<file path="src/rtl/mult5_seq_arbiter.sv">
// Shift-add multiplier shared between two requesters by a round-robin arbiter.
// The block takes one operand pair, multiplies in WIDTH cycles, then holds the tagged product.
module mult5_seq_arbiter #(
    parameter int WIDTH = 5,
    parameter int CNT_W = 3
) (
    input  logic               wb_clk_i,
    input  logic               rst_n,
    input  logic               req0_valid,
    input  logic [WIDTH-1:0]   req0_a,
    input  logic [WIDTH-1:0]   req0_b,
    output logic               req0_ready,
    input  logic               req1_valid,
    input  logic [WIDTH-1:0]   req1_a,
    input  logic [WIDTH-1:0]   req1_b,
    output logic               req1_ready,
    output logic               res_valid,
    output logic [2*WIDTH-1:0] res_product,
    output logic               res_id,
    input  logic               res_ready,
    output logic               busy
);

    typedef enum logic [1:0] {IDLE, RUN, DONE} state_t;

    localparam logic [CNT_W-1:0] LAST_CNT = CNT_W'(WIDTH - 1);

    state_t               state;
    logic                 rr_ptr;
    logic [2*WIDTH-1:0]   acc;
    logic [WIDTH-1:0]     a_reg;
    logic [WIDTH-1:0]     b_reg;
    logic [CNT_W-1:0]     cnt;

    logic                 grant;
    logic [2*WIDTH-1:0]   addend;
    logic [2*WIDTH-1:0]   acc_next;

    // The pointer only breaks ties; a lone requester is served regardless of it.
    // Readies are gated by rst_n so nothing is offered while the block is held in reset.
    always_comb begin
        grant      = (req0_valid && req1_valid) ? rr_ptr : req1_valid;
        req0_ready = rst_n && (state == IDLE) && req0_valid && !grant;
        req1_ready = rst_n && (state == IDLE) && req1_valid && grant;
        addend     = {{WIDTH{1'b0}}, a_reg} << cnt;
        acc_next   = b_reg[cnt] ? (acc + addend) : acc;
    end

    always_ff @(posedge wb_clk_i or negedge rst_n) begin
        if (!rst_n) begin
            state       <= IDLE;
            rr_ptr      <= 1'b0;
            acc         <= '0;
            a_reg       <= '0;
            b_reg       <= '0;
            cnt         <= '0;
            res_valid   <= 1'b0;
            res_product <= '0;
            res_id      <= 1'b0;
            busy        <= 1'b0;
        end else begin
            case (state)
                IDLE: begin
                    if (req0_ready || req1_ready) begin
                        a_reg  <= grant ? req1_a : req0_a;
                        b_reg  <= grant ? req1_b : req0_b;
                        res_id <= grant;
                        rr_ptr <= ~grant;
                        acc    <= '0;
                        cnt    <= '0;
                        busy   <= 1'b1;
                        state  <= RUN;
                    end
                end
                // Fixed WIDTH iterations; zero operands still take the full count.
                RUN: begin
                    acc <= acc_next;
                    cnt <= cnt + 1'b1;
                    if (cnt == LAST_CNT) begin
                        res_product <= acc_next;
                        res_valid   <= 1'b1;
                        state       <= DONE;
                    end
                end
                DONE: begin
                    if (res_ready) begin
                        res_valid <= 1'b0;
                        busy      <= 1'b0;
                        state     <= IDLE;
                    end
                end
                default: begin
                    state <= IDLE;
                    busy  <= 1'b0;
                end
            endcase
        end
    end

endmodule

</file>
<file path="config.mk">
export PLATFORM = ihp-sg13g2
export DESIGN_NAME = mult5_seq_arbiter
export DESIGN_NICKNAME = d
export VERILOG_FILES = /design/src/rtl/mult5_seq_arbiter.sv
export SDC_FILE = /design/constraint.sdc
export NUM_CORES = 1
export LEC_CHECK = 0
export BUFFER_PORTS_ARGS = -buffer_cell sg13g2_buf_4
export CAP_MARGIN = 5
export CORE_ASPECT_RATIO = 1.1
export CORE_MARGIN = 30
export CORE_UTILIZATION = 54
export CTS_BUF_LIST = sg13g2_buf_4 sg13g2_buf_8
export CTS_CLUSTER_SIZE = 4
export DETAILED_ROUTE_END_ITERATION = 10
export PLACE_DENSITY = 0.85
export SYNTH_ARGS = -nofsm -noshare
export SYNTH_HDL_FRONTEND = slang
export SYNTH_SLANG_ARGS = --single-unit
</file>
<file path="constraint.sdc">
create_clock -name wb_clk_i -period 1.7 [get_ports wb_clk_i]
set_input_delay 0.085 -clock wb_clk_i [delete_from_list [all_inputs] [get_ports wb_clk_i]]
set_output_delay 0.085 -clock wb_clk_i [all_outputs]
set_load 0.05 [all_outputs]
</file>
==> out/metrics.yaml, run 1 <==
outcome:
  outcome: "finished with violations"
  failed_checks: "negative setup slack"
setup_path:
  reg2reg_from: "cnt[0]$_DFFE_PN0P_"
  crit_path_cell_trace: "buf_4, buf_1, nor2b_1, a221oi_1, a21oi_2, a221oi_1, a21o_1, or3_1, nand4_1, buf_2, buf_1, o21ai_1, nand3_1"
  required_ps: 1800
  critPathKind: "register to register"
  r2r_setup_slack_ps: -40
  slowest_delay_ps: 220
  cp-end-kind: "register"
  slowest_stage: "a221oi_1"
  path_max_fanout: 8
  reg2reg_to: "acc[8]$_DFFE_PN0P_"
  startpoint_type: "register"
  reg2reg_depth: 13
  arrival_ps: 1840
synth:
  netlist_area_um2: 4680
  ys_seq_area_frac: 0.408
  synthTopCellsByArea: "dfrbpq_1 (41%), mux2_1 (9.3%), o21ai_1 (7.9%)"
  yosys_register_bits: 39
  ys_warn_count: 1
  synthCells: 298
  synth.net_count: 323
  yosys.area.top_type_share: 0.408
  postSynthAreaPerCell_um2: 15.7
  synth_common_cells: "nand2_1 (44), o21ai_1 (41), dfrbpq_1 (39)"
  yosysTopAreaCell: "dfrbpq_1"
  synth_flop_cell: "dfrbpq_1"
  yosysMostFrequentCell: "nand2_1"
  yosysUniqueCellTypes: 32
sta:
  setup_slack_ps: -39.6
  setup_tns_ps: -44.2
  period_share: 1.02
  drv_fanout: 0
  final.min_clock_period_ps: 1740
  slew_viol_final: 0
  setup_viol: 2
  worst_pin_slew_ps: 271
  max_freq_mhz: 575
  slew_headroom: 0.892
  fin_skew_ps: 5.34
  hold_violations: 0
  rsz0062_at_grt: "yes"
finish:
  nets: 433
  drive_gt1_frac: 0.157
  syn2layout_area_growth_pct: 24.9
  antennaDiodeCount: 0
  top_regs: "acc (10), res_product (10)"
  fillers: 403
floorplanning:
  nWellTaps: 0
  core_um2: 8350
  row_count: 25
  die_y_um: 158
  initial_utilization: 0.561
  die_w_um: 149
  io_pins: 40
  dieArea_um2: 23400
routing:
  dr.pass1.iters: 4
  drc: 0
  avgRoutedWirePerCell_um: 22.2
  drt-total-wl_mm: 9.19
  vias: 2478
  drt_iter0_drc: 109
  drtAntennaViolNets: 0
  vias_per_cell: 6.00
cts:
  htree_levels: 3
  clk_pin_slew_worst_paths_ps: 40
  clock_latency_ps: 230
  cts_root_buf: "buf_4"
  clockBufferDepth: 2
  cts_tree: "built"
  clock-sinks: 39
  cts_buffers: 9
pwr:
  p_per_area_nw_per_um2: 859
  power_mw: 5.02
  leakage_nw: 194
  ir_worst_vdd_uv: 12700
min_path:
  hp-class: "primary input to register"
  hold_end: "rr_ptr$_DFFE_PN0P_"
  min_path_cells: 3
  min-delay-start: "req0_valid"
global_routing:
  grt_max_degree: 9
  grt_pass1_vias: 2520
  antenna_found_initial: 0
  grt_pass1_wl_mm: 14.9
  grt_overflow: 0
  grt_usage: 0.0553
place:
  post-place-ws_ps: -105
  place_congestion: 0.526
  dp_hpwl_mm: 7.64
  port_buffers: 39
flow_run:
  cap_viol_max_count: 0
-- power by group --
group	internal (mW)	total, mW	switching (mW)
registers	1.78	1.99	0.207
logic	1.19	2.61	1.42
clock network	0.206	0.416	0.209
-- cells in the final DEF, fill, tap and decap left out, types with 4 or more instances in the layout --
| cell | n |
|---|---|
| dfrbpq_2 | 4 |
| and2_1 | 5 |
| buf_2 | 6 |
| mux2_1 | 24 |
| dfrbpq_1 | 35 |
| nor2b_1 | 4 |
| inv_1 | 22 |
| nand4_1 | 6 |
| buf_4 | 50 |
| nor2_1 | 11 |
| xnor2_1 | 7 |
| nand3b_1 | 4 |
| nand2_1 | 44 |
| o21ai_1 | 41 |
| a21o_1 | 13 |
| buf_1 | 69 |
| a22oi_1 | 4 |
| a221oi_1 | 5 |
| nand3_1 | 16 |
| a21oi_1 | 10 |
| or4_1 | 4 |
-- critical path: cells and delay by family, from the launching register on --
| family | cells | cell delay [ps] |
|---|---|---|
| simple gates | 4 | 330 |
| compound gates | 5 | 700 |
| buf+inv | 4 | 380 |
| flops | 1 | 210 |
-- worst max path at each step --
stage | depth (start not counted) | start | endpoint
after floorplan | 10 | cnt[1]$_DFFE_PN0P_ | res_product[8]$_DFFE_PN0P_
after global placement | 12 | cnt[0]$_DFFE_PN0P_ | acc[8]$_DFFE_PN0P_
after detailed placement | 12 | cnt[0]$_DFFE_PN0P_ | acc[8]$_DFFE_PN0P_
after CTS | 11 | cnt[1]$_DFFE_PN0P_ | acc[8]$_DFFE_PN0P_
after global routing | 13 | cnt[0]$_DFFE_PN0P_ | acc[8]$_DFFE_PN0P_
final | 13 | cnt[0]$_DFFE_PN0P_ | acc[8]$_DFFE_PN0P_
-- per-layer routing --
layer,vias to the layer above,global-route usage,routed length [µm]
Metal1,1320,-,-
Metal2,1076,0.140,4640
Metal3,82,0.0861,3960
Metal4,0,0.00118,586
Metal5,-,0,0
-- what timing repair did --
action                                  CTS  global route
hold endpoints to repair                  0             1
pin swaps                                11            12
hold buffers                              0             1
gates resized for setup                   4             4
endpoints found under the setup margin    7            12
setup buffers                             5             7
-- logic make-up after synthesis --
family / after synthesis / synth area share
and+or+nand+nor: 113 / 0.216
xor gates and xnor gates: 10 / 0.0310
muxes: 28 / 0.122
DFF: 39 / 0.408
AOI/OAI and AO/OA: 75 / 0.163
buffers and inverters: 33 / 0.0597
-- layout make-up --
type                       instances  area [µm²]  area share
multi-input combinational        226        2510       0.429
sequential                        39        1920       0.328
timing repair buffer             117        1170       0.200
clock buffer                       9         131      0.0224
inverter                          15        81.6      0.0140
clock inverter                     7        38.1     0.00652
-- through the flow --
step / utilization / cell area, µm² / std cells / hold slack [ps]
6_report: 0.700 / 5840 / 413 / 72.3
5_1_grt: 0.700 / 5840 / 413 / 60.6
4_1_cts: 0.692 / 5780 / 407 / 2.91
3_5_place_dp: 0.666 / 5560 / 386 / 249
3_3_place_gp: 0.666 / 5560 / 386 / 248
2_1_floorplan: - / 4680 / 298 / 166
(Power assumes the default switching activity.)
==> run 2: changes to the inputs <==
--- a/config.mk
+++ b/config.mk
@@ -5,15 +5,16 @@
 export SDC_FILE = /design/constraint.sdc
 export NUM_CORES = 1
 export LEC_CHECK = 0
+export ABC_AREA = 1
 export BUFFER_PORTS_ARGS = -buffer_cell sg13g2_buf_4
 export CAP_MARGIN = 5
 export CORE_ASPECT_RATIO = 1.1
 export CORE_MARGIN = 30
-export CORE_UTILIZATION = 54
+export CORE_UTILIZATION = 52
 export CTS_BUF_LIST = sg13g2_buf_4 sg13g2_buf_8
 export CTS_CLUSTER_SIZE = 4
 export DETAILED_ROUTE_END_ITERATION = 10
-export PLACE_DENSITY = 0.85
+export PLACE_DENSITY = 0.84
 export SYNTH_ARGS = -nofsm -noshare
 export SYNTH_HDL_FRONTEND = slang
 export SYNTH_SLANG_ARGS = --single-unit
==> run 2 against run 1 <==
The run still ends with negative setup slack unresolved. Worst setup slack worse by 1.6 ps. Highest routed layer unchanged. Via count is 13% lower. Count of clock-buffer cells in the layout stayed put. Hold slack better by 4.0 ps. Clock power is 7.2% lower. Largest cell class unchanged. Critical endpoint is now res_product[9]$_DFFE_PN0P_. Largest power group unchanged.
==> out/metrics.yaml, run 2 <==
floorplanning:
  initial_utilization: 0.536
  dieArea_um2: 22100
  core_um2: 7620
  nWellTaps: 0
  die_y_um: 153
  io_pins: 40
  row_count: 24
  die_w_um: 145
routing:
  vias: 2152
  wl_metal4_um: 402
  drtAntennaViolNets: 0
  dr.pass1.iters: 4
  drt_iter0_drc: 144
  metal2Wirelength_mm: 4.08
  wl_metal3_mm: 3.63
  drc: 0
  avgRoutedWirePerCell_um: 21.7
  drt-total-wl_mm: 8.11
  vias_per_cell: 5.75
synth:
  synth_flop_cell: "dfrbpq_1"
  ys_seq_area_frac: 0.467
  yosys.area.top_type_share: 0.467
  yosysUniqueCellTypes: 27
  postSynthAreaPerCell_um2: 14.4
  synthCells: 283
  yosysMostFrequentCell: "o21ai_1"
  synthTopCellsByArea: "dfrbpq_1 (47%), o21ai_1 (9.5%), nand2_1 (7.5%)"
  ys_warn_count: 1
  synth_common_cells: "o21ai_1 (43), nand2_1 (42), dfrbpq_1 (39)"
  netlist_area_um2: 4090
  yosys_register_bits: 39
  yosysTopAreaCell: "dfrbpq_1"
  synth.net_count: 308
cts:
  htree_levels: 3
  clk_pin_slew_worst_paths_ps: 40
  cts_root_buf: "buf_4"
  clockBufferDepth: 2
  cts_tree: "built"
  ctsHoldBuffers: 0
  clock-sinks: 39
  cts_buffers: 9
  clock_latency_ps: 220
global_routing:
  grt_max_degree: 9
  grt_overflow: 0
  grt_pass1_wl_mm: 12.7
  antenna_found_initial: 0
  grt_usage: 0.0497
  grt_pass1_vias: 2035
setup_path:
  arrival_ps: 1850
  startpoint_type: "register"
  critPathKind: "register to register"
  required_ps: 1800
  path_max_fanout: 7
  cp-end-kind: "register"
sta:
  setup_slack_ps: -41.2
  period_share: 1.02
  max_freq_mhz: 574
  setup_viol: 6
  final.min_clock_period_ps: 1740
  fin_skew_ps: 6.47
  hold_violations: 0
  rsz0062_at_grt: "yes"
  drv_fanout: 0
  worst_pin_slew_ps: 229
  slew_viol_final: 0
  slew_headroom: 0.909
pwr:
  ir_worst_vdd_uv: 12300
  leakage_nw: 188
  p_per_area_nw_per_um2: 971
finish:
  fillers: 388
  design_area_um2: 5130
  final_cells: 374
  top_regs: "acc (10), res_product (10)"
  drive_gt1_frac: 0.227
  final_common_cell: "buf_4"
  nets: 400
  most-common-layout-cells: "buf_4 (49), buf_1 (47), o21ai_1 (43)"
  multi_input_area_um2: 1950
  seq_area_um2: 1910
  antennaDiodeCount: 0
  syn2layout_area_growth_pct: 25.4
place:
  dp_cells: 343
  place_area_um2: 4800
  place_congestion: 0.529
  port_buffers: 39
  dp_hpwl_mm: 6.24
outcome:
  outcome: "finished with violations"
  failed_checks: "negative setup slack"
min_path:
  hp-class: "primary input to asynchronous set/reset pin"
flow_run:
  cap_viol_max_count: 0
## run 2: changes by cell type after synthesis, moves of 5 or more
cell / change
nor2_1: +8
nand2_2: +15
nand2b_1: +11
inv_1: +7
a21oi_1: +12
a221oi_1: -5
mux2_1: -24
a21o_1: -9
and2_1: -5
buf_1: -6
## run 2: critical path, stage by stage (launching register included)
cell and delay (ps):
dfrbpq_2 200, buf_8 80, inv_4 40, nand2_2 50
nand2_2 40, nand3_1 120, nand2_1 100, a21oi_2 80
o21ai_1 120, nand2_1 80, nand2_2 50, nand2_2 50
nand2_2 50, nand2_2 50, nand2_2 40, nand2_2 50
nand2_2 40, nand2_2 40, nand2_2 50, nand2_2 50
nand2_2 40, nand3_1 90, nand3_1 70, nand2_1 50
## run 2: metrics by stage
| stage | hold WS [ps] | TNS, ps | utilization | setup WS (ps) | total power [mW] |
|---|---|---|---|---|---|
| after CTS | 68.6 | 0 | 0.669 | 2.97 | 4.91 |
| after global routing | 59.4 | -1090 | 0.673 | -197 | 5.32 |
| after floorplan | 182 | 0 | - | 99.5 | 3.70 |
| after global placement | 280 | 0 | 0.630 | 48.2 | 4.26 |
| final | 76.3 | -146 | 0.673 | -41.2 | 4.98 |
| after detailed placement | 285 | -124 | 0.630 | -44.9 | 4.35 |
## run 2: cell families (layout without fill, tap and decap cells)
logic type,count (synthesis),after routing,synth area share
compound gates,77,77,0.180
xor+xnor,10,10,0.0355
simple gates,122,122,0.257
buf+inv,35,126,0.0608
flops,39,39,0.467
## run 2: routing by layer
metal / share of wire / track usage / vias up
Metal2: 0.50 / 0.125 / 949
Metal5: 0 / 0 / -
Metal3: 0.45 / 0.0794 / 51
Metal1: - / - / 1152
Metal4: 0.050 / 0.000203 / 0
## run 2: worst paths after layout
path / slack, ps / cells past startpoint / end / start
min in group wb_clk_i: 100 / 3 / b_reg[4]$_DFFE_PN0P_ / req0_b[4]
hold / removal: 80 / 1 / acc[0]$_DFFE_PN0P_ / rst_n
setup reg to reg: -40 / 23 / res_product[9]$_DFFE_PN0P_ / cnt[0]$_DFFE_PN0P_
setup / recovery: -40 / 23 / res_product[9]$_DFFE_PN0P_ / cnt[0]$_DFFE_PN0P_
hold reg to reg: 290 / 2 / res_product[3]$_DFFE_PN0P_ / res_product[3]$_DFFE_PN0P_
max in group asynchronous: 1140 / 3 / acc[1]$_DFFE_PN0P_ / rst_n
## run 2: what timing repair did
action / CTS / global route
pin swaps: 5 / 13
endpoints found under the setup margin: 4 / 10
gates resized for setup: 4 / 6
setup buffers: 20 / 8
## run 2: area by class of cell
class	count	area share
Sequential cell	39	0.373
Timing Repair Buffer	91	0.190
Inverter	25	0.0294
Clock buffer	9	0.0255
Multi-Input combinational cell	209	0.381
Clock inverter	1	0.00106
## run 2: power by group
group / internal, mW / total (mW) / switching (mW)
clock network: 0.195 / 0.386 / 0.191
registers: 1.84 / 2.04 / 0.195
logic: 1.03 / 2.56 / 1.53
